**config.mk**
```make
export PLATFORM = asap7
export DESIGN_NAME = regfile_wb_scheduler
export DESIGN_NICKNAME = d
export VERILOG_FILES = /design/src/rtl/regfile_wb_scheduler.sv
export SDC_FILE = /design/constraint.sdc
export NUM_CORES = 1
export LEC_CHECK = 0
export ABC_AREA = 1
export CORE_AREA = 1.5 1.5 9.4 9.6
export CORNER = TC
export CTS_BUF_LIST = BUFx8_ASAP7_75t_R
export DETAILED_ROUTE_END_ITERATION = 10
export DIE_AREA = 0 0 10.9 11.1
export DONT_BUFFER_PORTS = 1
export HOLD_SLACK_MARGIN = 10.0
export PLACE_DENSITY_LB_ADDON = 0.05
export SLEW_MARGIN = 20
export SYNTH_ARGS = -nofsm -noshare
export SYNTH_HDL_FRONTEND = slang
export SYNTH_SLANG_ARGS = --single-unit
```
**constraint.sdc**
```tcl
# times in ps, capacitances in fF
create_clock -name clk -period 299 [get_ports clk]
set_clock_uncertainty 15 [all_clocks]
set_input_delay 14.95 -clock clk [delete_from_list [all_inputs] [get_ports clk]]
set_output_delay 14.95 -clock clk [all_outputs]
set_load 1 [all_outputs]
```
**src/rtl/regfile_wb_scheduler.sv**
```systemverilog
// Writeback scheduler for the 8x12 register file: round-robin ALU/LSU arbiter, registered
// write stage and pending-write scoreboard. Optional WB_BYPASS_EN adds writeback forwarding.
module regfile_wb_scheduler #(
  parameter int DW      = 12,
  parameter int AW      = 3,
  parameter bit RR_INIT = 1'b0
) (
  input  logic              clk,
  input  logic              rst_n,
  input  logic              iss_valid,
  input  logic              iss_wr,
  input  logic [AW-1:0]     iss_dst,
  input  logic [AW-1:0]     iss_src1,
  input  logic [AW-1:0]     iss_src2,
  output logic              iss_stall,
  input  logic              alu_valid,
  input  logic [AW-1:0]     alu_dst,
  input  logic [DW-1:0]     alu_data,
  output logic              alu_ready,
  input  logic              lsu_valid,
  input  logic [AW-1:0]     lsu_dst,
  input  logic [DW-1:0]     lsu_data,
  output logic              lsu_ready,
  output logic              rf_wr_en,
  output logic [AW-1:0]     rf_wr_sel,
  output logic [DW-1:0]     rf_wr_data,
  output logic [2**AW-1:0]  busy_vec,
`ifdef WB_BYPASS_EN
  output logic              fwd_src1_hit,
  output logic              fwd_src2_hit,
  output logic [DW-1:0]     fwd_data,
`endif
  output logic              err_spurious
);

  localparam int NR = 2**AW;

  logic [NR-1:0] busy;
  logic          last_lsu;
  logic          src1_haz, src2_haz;
  logic          grant_alu, grant_lsu, any_grant, issue_set;
  logic [AW-1:0] gnt_dst;
  logic [DW-1:0] gnt_data;
  logic [NR-1:0] set_mask, clr_mask;

  assign busy_vec = busy;

  // A source matching the register being written this cycle is served by forwarding.
`ifdef WB_BYPASS_EN
  assign fwd_src1_hit = rf_wr_en & (rf_wr_sel == iss_src1);
  assign fwd_src2_hit = rf_wr_en & (rf_wr_sel == iss_src2);
  assign fwd_data     = rf_wr_data;
  assign src1_haz     = busy[iss_src1] & ~fwd_src1_hit;
  assign src2_haz     = busy[iss_src2] & ~fwd_src2_hit;
`else
  assign src1_haz     = busy[iss_src1];
  assign src2_haz     = busy[iss_src2];
`endif

  assign iss_stall = iss_valid & (src1_haz | src2_haz | (iss_wr & busy[iss_dst]));
  assign issue_set = iss_valid & iss_wr & ~iss_stall;

  // last_lsu records who won the previous grant; on contention the other side wins.
  assign grant_alu = alu_valid & (~lsu_valid | last_lsu);
  assign grant_lsu = lsu_valid & (~alu_valid | ~last_lsu);
  assign any_grant = grant_alu | grant_lsu;
  assign alu_ready = grant_alu & rst_n;
  assign lsu_ready = grant_lsu & rst_n;

  assign gnt_dst  = grant_lsu ? lsu_dst  : alu_dst;
  assign gnt_data = grant_lsu ? lsu_data : alu_data;

  assign set_mask = issue_set ? (NR'(1) << iss_dst)   : '0;
  assign clr_mask = rf_wr_en  ? (NR'(1) << rf_wr_sel) : '0;

  always_ff @(posedge clk or negedge rst_n) begin
    if (!rst_n) begin
      busy         <= '0;
      rf_wr_en     <= 1'b0;
      rf_wr_sel    <= '0;
      rf_wr_data   <= '0;
      err_spurious <= 1'b0;
      last_lsu     <= ~RR_INIT;
    end else begin
      busy     <= (busy & ~clr_mask) | set_mask;
      rf_wr_en <= any_grant;
      if (any_grant) begin
        rf_wr_sel  <= gnt_dst;
        rf_wr_data <= gnt_data;
        last_lsu   <= grant_lsu;
        if (!busy[gnt_dst])
          err_spurious <= 1'b1;
      end
    end
  end

endmodule

```
* After elaboration in Yosys (flattened, before gate mapping)
Cells that the tools add are included.
** Storage, ports and cells
- ROM bits :: 0
- Output and inout port bits :: 28
- Flip-flop bits (word level) :: 26
- Input bits :: 45
- Latch bits :: 0
- Memory bits (writable) :: 0
- Memories kept :: 0
** Operators by class
- Divide/modulo/power cells :: 0
- Multiply operators :: 0
- Bitwise operators :: 21
- Magnitude comparators :: 4
- Shifts and indexed selects :: 2
- Add/sub/neg operators :: 0
- Muxes and demuxes :: 12
- Equal/unequal tests :: 0
- Reductions and logical operators :: 1
** Operators with widths (count)
- less-than comparator 3 x 4 -> 1 bit (second input constant) :: 4
- two-way mux 8 bit :: 2
- left shift 1 x 3 -> 8 bit (first input constant) :: 2
- binary-select mux 1 bit (select 3 bit) :: 4
- two-way mux 12 bit :: 1
- AND 1 bit :: 8
- AND 8 bit :: 1
- inverter 8 bit :: 1
- bitwise OR 8 bit :: 1
- inverter 1 bit :: 5
- bitwise OR 1 bit :: 5
- two-way mux 1 bit :: 4
- two-way mux 3 bit :: 1
- AND reduction 2 bit :: 1

* Logic depth before layout (Yosys ltp)
Gate-level depths: netlist of the first run.
- Depth after elaboration :: 9
- Mapped depth :: 9

* Worst setup path before layout of the first run
No wires, ideal clock.
- Path type :: register to register
- From :: reg last_lsu
- To :: reg err_spurious
- Library setup time :: 20.9 ps
- Slack :: 56.9 ps
- Data arrival time :: 206.2 ps
- Buffers on the path :: 0
- Stages on the path, launching flop included :: 10
- Required time :: 263.1 ps
- Cell sequence :: DFFASRHQNx1 INVx2 NAND2x2 NAND2x1 NAND2x1 NAND2x2 AOI21x1 NOR2x1 AOI21x1 NAND2x2
** Between the ends
- Cells in the longest elaborated chain, start to end :: 8
- Elaborated cells between the ends (all ways) :: 11
** RTL lines
- start, declared :: RTL line 39 : logic last_lsu;
- start signal, assigned :: RTL line 83 : last_lsu <= ~RR_INIT;
- start signal, assigned :: RTL line 90 : last_lsu <= grant_lsu;
- inverter 1 bit :: RTL line 65 : assign grant_lsu = lsu_valid & (~alu_valid | ~last_lsu);
- bitwise OR 1 bit :: RTL line 65
- AND 1 bit :: RTL line 65
- two-way mux 3 bit :: RTL line 70 : assign gnt_dst = grant_lsu ? lsu_dst : alu_dst;
- binary-select mux 1 bit (select 3 bit) :: RTL line 91 : if (!busy[gnt_dst])
- two-way mux 1 bit (implied by the code) :: RTL line 91
- inverter 1 bit (no source line)
- AND reduction 2 bit (no source line) (*)
- end signal, assigned :: RTL line 82 : err_spurious <= 1'b0;
- end signal, assigned :: RTL line 92 : err_spurious <= 1'b1;
- end, declared :: RTL line 33 : output logic err_spurious
Mark *: on every way between the ends. The rest lies on a longest branch, timed or not. The select of a mux whose other input is x is not followed.
A chain may end at the register's enable or synchronous reset.

* Worst setup path in the final report of the first run
- From :: reg busy[5] (netlist: busy_vec[5])
- To :: reg busy[6] (netlist: busy_vec[6])
** Between the ends
- Cells in the longest elaborated chain, start to end :: 9
- Elaborated cells between the ends (all ways) :: 14
** RTL lines
- start, declared :: RTL line 38 : logic [NR-1:0] busy;
- start signal, assigned :: RTL line 85 : busy <= (busy & ~clr_mask) | set_mask;
- binary-select mux 1 bit (select 3 bit) (on tied branches) :: RTL line 56, 57, 60
- two-way mux 1 bit (on tied branches) :: RTL line 56, 57, 60
- bitwise OR 1 bit / AND 1 bit (equally long branches) :: RTL line 60 : assign iss_stall = iss_valid & (src1_haz | src2_haz | (iss_wr & busy[iss_dst]));
- bitwise OR 1 bit (*) :: RTL line 60
- AND 1 bit (*) :: RTL line 60
- inverter 1 bit (*) :: RTL line 61 : assign issue_set = iss_valid & iss_wr & ~iss_stall;
- AND 1 bit (*) :: RTL line 61
- two-way mux 8 bit (*) :: RTL line 73 : assign set_mask = issue_set ? (NR'(1) << iss_dst) : '0;
- bitwise OR 8 bit (*) :: RTL line 85
Marked as above.

==> impl_metrics.env, run 1 <==
export IMPL_dp_hpwl_um=563
export IMPL_ant_nets=0
export IMPL_post_drt_wl_per_cell_um=1.92
export IMPL_ys_warn_count=1
export IMPL_path_buf_inv=3
export IMPL_grt_max_degree=27
export IMPL_fin_hold_ws_ps=8.65
export IMPL_relSlewSlack=0.628
export IMPL_post_route_util=0.655
export IMPL_sequentialPowerShare=0.339
export IMPL_clockPowerShare=0.183
export IMPL_crit_family="flip-flops"
export IMPL_drc=0
export IMPL_port_buffers=0
export IMPL_numCtsBuffers=3
export IMPL_grt_pass1_wl_mm=1.29
export IMPL_rsz0062_at_grt="false"
export IMPL_h_tree_depth=1
export IMPL_cap_violations=0
export IMPL_initial_core_util=0.490
export IMPL_holdPathStages=4
export IMPL_fmax_ghz=3.48
export IMPL_crit_type="register to register"
export IMPL_reg2reg_from="busy_vec[5]$_DFF_PN0_"
export IMPL_fin_tns_setup_ps=0
export IMPL_synthFlopType="DFFASRHQNx1"
export IMPL_vdd_drop_max_v=0.00355
export IMPL_min_delay_start="lsu_data[11]"
export IMPL_swShare=0.399
export IMPL_path_clk_slew_ps=19
export IMPL_yosysMostFrequentCell="INVx1"
export IMPL_crit_fanout=5
export IMPL_maxSlewViolCount=0
export IMPL_area_growth_pct=33.9
export IMPL_ys_seq_area_frac=0.326
export IMPL_synth_area_leader_cell="DFFASRHQNx1"
export IMPL_crit_slowest_cell="DFFASRHQNx1"
export IMPL_hold_path_endpoint="rf_wr_data[11]$_DFFE_PN0P_"
export IMPL_drt_iter0_drc=38
export IMPL_p_int_uw=229
export IMPL_synth_cell_types=27
export IMPL_post_place_ws_ps=33.5
export IMPL_grt_pass1_vias=2706
export IMPL_n_antenna_cell=0
export IMPL_crit_arrival_ps=304
export IMPL_setup_ws_ps=11.5
export IMPL_via_per_inst=6.45
export IMPL_reg2regPathDepth=10
export IMPL_nets=410
export IMPL_grt_ovfl_total=0
export IMPL_grt_usage=0.0814
export IMPL_comb_power_share=0.478
export IMPL_netlist_area_um2=30.2
export IMPL_async_flop_share=1.00
export IMPL_wl_um=810
export IMPL_cp_required_ps=316
export IMPL_worst_path_most_repeated_cell="OAI21x1"
export IMPL_dr_total_vias=2721
export IMPL_postSynthCellCount=237
export IMPL_fp_dieW_um=10.9
export IMPL_tightest_slew_ps=119
export IMPL_leakage_nw=28.0
export IMPL_crit_chain="INVx3 > AOI21x1 > OAI21x1 > NAND2x1 > NAND2x2 > NOR2x2 > NAND3x2 > BUFx3 > OAI21x1 > BUFx2"
export IMPL_final_period_utilization=0.962
export IMPL_root_buffer="BUFx8"
export IMPL_status="complete, no violations"
export IMPL_timing_final_hold_violations=0
export IMPL_p_sw_uw=152
export IMPL_die_area_um2=121
export IMPL_ff2ff_setup_slack_ps=11
export IMPL_cts_sinks=26
export IMPL_postSynthAreaPerCell_um2=0.128
export IMPL_cp_start_kind="register"
export IMPL_rr_endpoint="busy_vec[6]$_DFF_PN0_"
export IMPL_clk_path_buf_depth=2
export IMPL_yosys_top_cells_area="DFFASRHQNx1, OAI21x1, AO21x1"
export IMPL_critical_path_max_stage_delay_ps=79
export IMPL_ys_seq_elements=26
export IMPL_synth_top_area_frac=0.326
export IMPL_finalSetupViolations=0
export IMPL_rows=29
export IMPL_finalWeightedCongestion=0.559
export IMPL_drt_pass1_iterations=4
export IMPL_clk_latency_ps=46
export IMPL_power_uw=381
export IMPL_synth_common_cells="INVx1, OAI21x1, AO21x1, DFFASRHQNx1, NOR2x1"
export IMPL_cp_num_cells=10
export IMPL_hp_class="input port to register"
export IMPL_cp_end_kind="register"
export IMPL_ioPinCount=73
export IMPL_power_density_mw_per_mm2=9430
export IMPL_finalCriticalPeriod_ps=288
export IMPL_die_h_um=11.1
export IMPL_drive_gt1_frac=0.398
export IMPL_coreArea_um2=61.7
export IMPL_cts_tree="done"
per-stage QoR:
stage	cell area (um^2)	instances
floorplan	31.3	262
global placement	31.7	309
detailed placement	31.7	309
CTS	39.7	414
global route	40.5	422
finish	40.5	422
worst max path at each step:
stage	from	to
after detailed placement	last_lsu$_DFFE_PN1P_	err_spurious$_DFFE_PN0P_
after CTS	busy_vec[6]$_DFF_PN0_	busy_vec[6]$_DFF_PN0_
after global routing	busy_vec[5]$_DFF_PN0_	busy_vec[6]$_DFF_PN0_
after global placement	last_lsu$_DFFE_PN1P_	err_spurious$_DFFE_PN0P_
final	busy_vec[5]$_DFF_PN0_	busy_vec[6]$_DFF_PN0_
after floorplan	last_lsu$_DFFE_PN1P_	err_spurious$_DFFE_PN0P_
flip-flops by register name, indices dropped and copies added, names as in the netlist:
signal	flops
rf_wr_data	12
busy_vec	8
rf_wr_sel	3
err_spurious	1
last_lsu	1
rf_wr_en	1
cells by family (layout without fill, tap and decap cells):
group	count (synthesis)	after routing	synth area share
buf+inv	54	156	0.119
other cells	1	26	0.00145
flops	26	26	0.326
compound gates	100	100	0.365
simple gates	56	56	0.189
routing by layer:
metal	track usage	wire length (um)	up-vias
M5	0.0268	47	0
M2	0.152	245	1431
M3	0.177	407	217
M7	0	0	-
M1	-	-	1030
M4	0.0379	109	43
M6	0	0	0
power by group through the flow:
stage,logic (mW),registers [mW],clock network [mW]
2_1_floorplan,0.120,0.128,0
3_3_place_gp,0.125,0.133,0
3_5_place_dp,0.125,0.134,0
4_1_cts,0.167,0.131,0.0708
5_1_grt,0.192,0.130,0.0728
6_report,0.182,0.129,0.0699
timing repair:
item,4_1_cts,5_1_grt
hold endpoints to repair,52,1
hold buffers,101,1
setup endpoints to repair,0,2
gates resized for setup,0,1
setup buffers,0,7
cell type report:
class / count / area (um^2)
Clock buffer: 3 / 0.525
Fill cell: 382 / 21.3
Multi-Input combinational cell: 156 / 16.7
Tap cell: 58 / 1.69
Sequential cell: 26 / 9.86
Timing Repair Buffer: 110 / 8.21
Clock inverter: 1 / 0.0729
Inverter: 42 / 2.23
Tie cell: 26 / 1.14
worst min-delay path, stage by stage:
cell and delay [ps]:
BUFx2 15, AO22x1 20, AO32x1 19, BUFx2 18
cell usage in the layout, fill, tap and decap left out:
cell type      n
AND2x2         4
AND3x1         1
AO21x1        26
AO22x1        12
AO32x1        12
AOI21x1       17
BUFx2        101
BUFx3          8
BUFx6f         1
BUFx8          3
DFFASRHQNx1   26
INVx1         30
INVx2          4
INVx3          6
INVx4          2
INVx8          1
NAND2x1        8
NAND2x2        8
NAND3x1        1
NAND3x2        1
NOR2x1        24
NOR2x2         1
OA21x2         5
OAI21x1       27
OAI22x1        1
OR3x1          8
TIEHIx1       26
Power figures use the tool's default switching activity.
==> run 2: changes to the inputs <==
--- a/config.mk
+++ b/config.mk
@@ -5,12 +5,11 @@
 export SDC_FILE = /design/constraint.sdc
 export NUM_CORES = 1
 export LEC_CHECK = 0
-export ABC_AREA = 1
-export CORE_AREA = 1.5 1.5 9.4 9.6
+export CORE_AREA = 1.5 1.5 9 9.2
 export CORNER = TC
 export CTS_BUF_LIST = BUFx8_ASAP7_75t_R
 export DETAILED_ROUTE_END_ITERATION = 10
-export DIE_AREA = 0 0 10.9 11.1
+export DIE_AREA = 0 0 10.5 10.7
 export DONT_BUFFER_PORTS = 1
 export HOLD_SLACK_MARGIN = 10.0
 export PLACE_DENSITY_LB_ADDON = 0.05
==> run 2 against run 1 <==
Compared with the run above:
- register-to-register slack worse by 4 ps
- utilization grew 0.22 points
- cell count down 6.2%
- cell area fell by 8.4%
- first-iteration DRC count rose to 2.7 times the previous value
- synthesized cell count shrank 6.8%
- synthesized area shrank 11%
- global-route usage grew 0.21 points
- count of clock-buffer cells in the layout increased by 1
- critical endpoint is now iss_stall
- largest power group unchanged
==> impl_metrics.env, run 2 <==
export IMPL_ioPinCount=73
export IMPL_cts_tree="done"
export IMPL_async_flop_share=1.00
export IMPL_largest_reg_flops=12
export IMPL_hp_class="input port to register"
export IMPL_path_clk_slew_ps=18
export IMPL_netlist_area_um2=27.0
export IMPL_maxSlewViolCount=0
export IMPL_cts_resized=0
export IMPL_startpoint="busy_vec[5]$_DFF_PN0_"
export IMPL_root_buffer="BUFx8"
export IMPL_coreArea_um2=56.3
export IMPL_die_area_um2=112
export IMPL_grt_usage=0.0836
export IMPL_nets=386
export IMPL_power_density_mw_per_mm2=8460
export IMPL_reg2reg_from="last_lsu$_DFFE_PN1P_"
export IMPL_drc=0
export IMPL_leakage_nw=26.1
export IMPL_grt_ovfl_total=0
export IMPL_post_drt_wl_per_cell_um=1.94
export IMPL_wl_um=770
export IMPL_reg2regPathDepth=7
export IMPL_yosysMostFrequentCell="INVx1"
export IMPL_ff2ff_setup_slack_ps=8
export IMPL_postSynthCellCount=221
export IMPL_final_period_utilization=0.980
export IMPL_via_per_inst=6.73
export IMPL_synth_cell_types=29
export IMPL_status="complete, no violations"
export IMPL_cp_required_ps=269
export IMPL_dp_hpwl_um=530
export IMPL_post_route_util=0.658
export IMPL_cap_violations=0
export IMPL_power_uw=313
export IMPL_cp_start_kind="register"
export IMPL_synthFlopType="DFFASRHQNx1"
export IMPL_fp_dieW_um=10.5
export IMPL_crit_arrival_ps=263
export IMPL_synth_top_area_frac=0.365
export IMPL_grt_max_degree=30
export IMPL_fmax_ghz=3.41
export IMPL_postSynthAreaPerCell_um2=0.122
export IMPL_grt_pass1_vias=2555
export IMPL_n_antenna_cell=0
export IMPL_die_h_um=10.7
export IMPL_cts_sinks=26
export IMPL_finalWeightedCongestion=0.564
export IMPL_synth_area_leader_cell="DFFASRHQNx1"
export IMPL_vdd_drop_max_v=0.00291
export IMPL_cp_end_kind="output port"
export IMPL_crit_end="iss_stall"
export IMPL_drt_pass1_iterations=2
export IMPL_drive_gt1_frac=0.409
export IMPL_numCtsBuffers=3
export IMPL_final_cell_mix="BUFx2, INVx1, AO21x1, DFFASRHQNx1, TIEHIx1"
export IMPL_ys_warn_count=1
export IMPL_layout_commonest_cell="BUFx2"
export IMPL_port_buffers=0
export IMPL_regMostFlops="rf_wr_data"
export IMPL_ant_nets=0
export IMPL_timing_final_hold_violations=0
export IMPL_crit_type="register to output port"
export IMPL_finalCriticalPeriod_ps=293
export IMPL_finalSetupViolations=0
export IMPL_tightest_slew_ps=116
export IMPL_drt_iter0_drc=101
export IMPL_initial_core_util=0.479
export IMPL_relSlewSlack=0.636
export IMPL_yosys_top_cells_area="DFFASRHQNx1, AO21x1, AO32x1"
export IMPL_ys_seq_area_frac=0.365
export IMPL_area_growth_pct=37.2
export IMPL_rows=28
export IMPL_clk_latency_ps=46
export IMPL_grt_pass1_wl_mm=1.21
export IMPL_ys_seq_elements=26
export IMPL_h_tree_depth=1
export IMPL_crit_fanout=3
export IMPL_clk_path_buf_depth=2
export IMPL_synth_common_cells="INVx1, AO21x1, DFFASRHQNx1"
export IMPL_rsz0062_at_grt="true"
export IMPL_dr_total_vias=2666
export IMPL_fillers=316
export IMPL_rr_endpoint="rf_wr_data[10]$_DFFE_PN0P_"
run 2: changes by cell type after synthesis, sizes merged, moves of 3 or more:
cell and delta:
OR4 +9, AO32 +6, AOI21 -16, INV -3, NOR2 -10, AO22 -10, OAI21 -23, OA211 +15
AND3 +10
run 2: where the power goes:
group	switching [mW]	internal (mW)	total, mW
Combinational	0.0560	0.0680	0.124
Clock	0.0330	0.0455	0.0785
Sequential	0.0141	0.0968	0.111
run 2: layout make-up:
cell class / instances / area (um^2) / area share
Tap cell: 56 / 1.63 / 0.0441
Tie cell: 26 / 1.14 / 0.0307
Sequential cell: 26 / 9.86 / 0.266
Multi-Input combinational cell: 141 / 14.2 / 0.382
Timing Repair Buffer: 104 / 7.80 / 0.211
Inverter: 39 / 1.76 / 0.0476
Clock buffer: 4 / 0.700 / 0.0189
run 2: how the worst min path moves through the flow:
stage                                    end  cells past startpoint        from  slack [ps]
floorplan               last_lsu$_DFFE_PN1P_                      0       rst_n         -27
global placement        last_lsu$_DFFE_PN1P_                      0       rst_n         -22
detailed placement      last_lsu$_DFFE_PN1P_                      0       rst_n         -21
CTS                 rf_wr_sel[1]$_DFFE_PN0P_                      3  alu_dst[1]          10
global route        rf_wr_sel[1]$_DFFE_PN0P_                      3  alu_dst[1]          10
finish              rf_wr_sel[1]$_DFFE_PN0P_                      3  alu_dst[1]          10
run 2: timing repair:
item,in CTS,in global routing
endpoints found under the setup margin,1,1
hold buffers,89,0
setup buffers,1,6
endpoints found under the hold margin,52,0
run 2: critical path, stage by stage, from the launching register on:
cell and delay, ps:
DFFASRHQNx1 71, NAND2x1 12, OA211x2 36, OR4x1 35, AND3x1 18, AOI221x1 24, NOR2x1 19
run 2: kinds of logic (layout without fill, tap and decap cells):
group,after synthesis,in the layout,synth area share
AO/OA/AOI/OAI,73,73,0.294
AND/OR/NAND/NOR,68,68,0.231
buffers and inverters,53,147,0.109
flip-flops,26,26,0.365
other,1,26,0.00162
run 2: metrics by stage:
step,std cells,TNS [ps],area (um^2),hold WS [ps],setup slack (ps)
6_report,396,0,37.0,10.4,6.08
5_1_grt,396,-1.24,37.0,10.2,-1.24
4_1_cts,390,0,36.5,10.2,3.94
3_5_place_dp,296,0,29.2,-21.5,6.72
3_3_place_gp,296,0,29.2,-21.8,13.9
2_1_floorplan,246,0,28.1,-26.7,26.1
run 2: routing by layer:
layer  track usage  routed length, um
M7               0                  0
M6               0                  0
M5          0.0356                 66
M4          0.0348                105
M3           0.169                360
M2           0.168                237
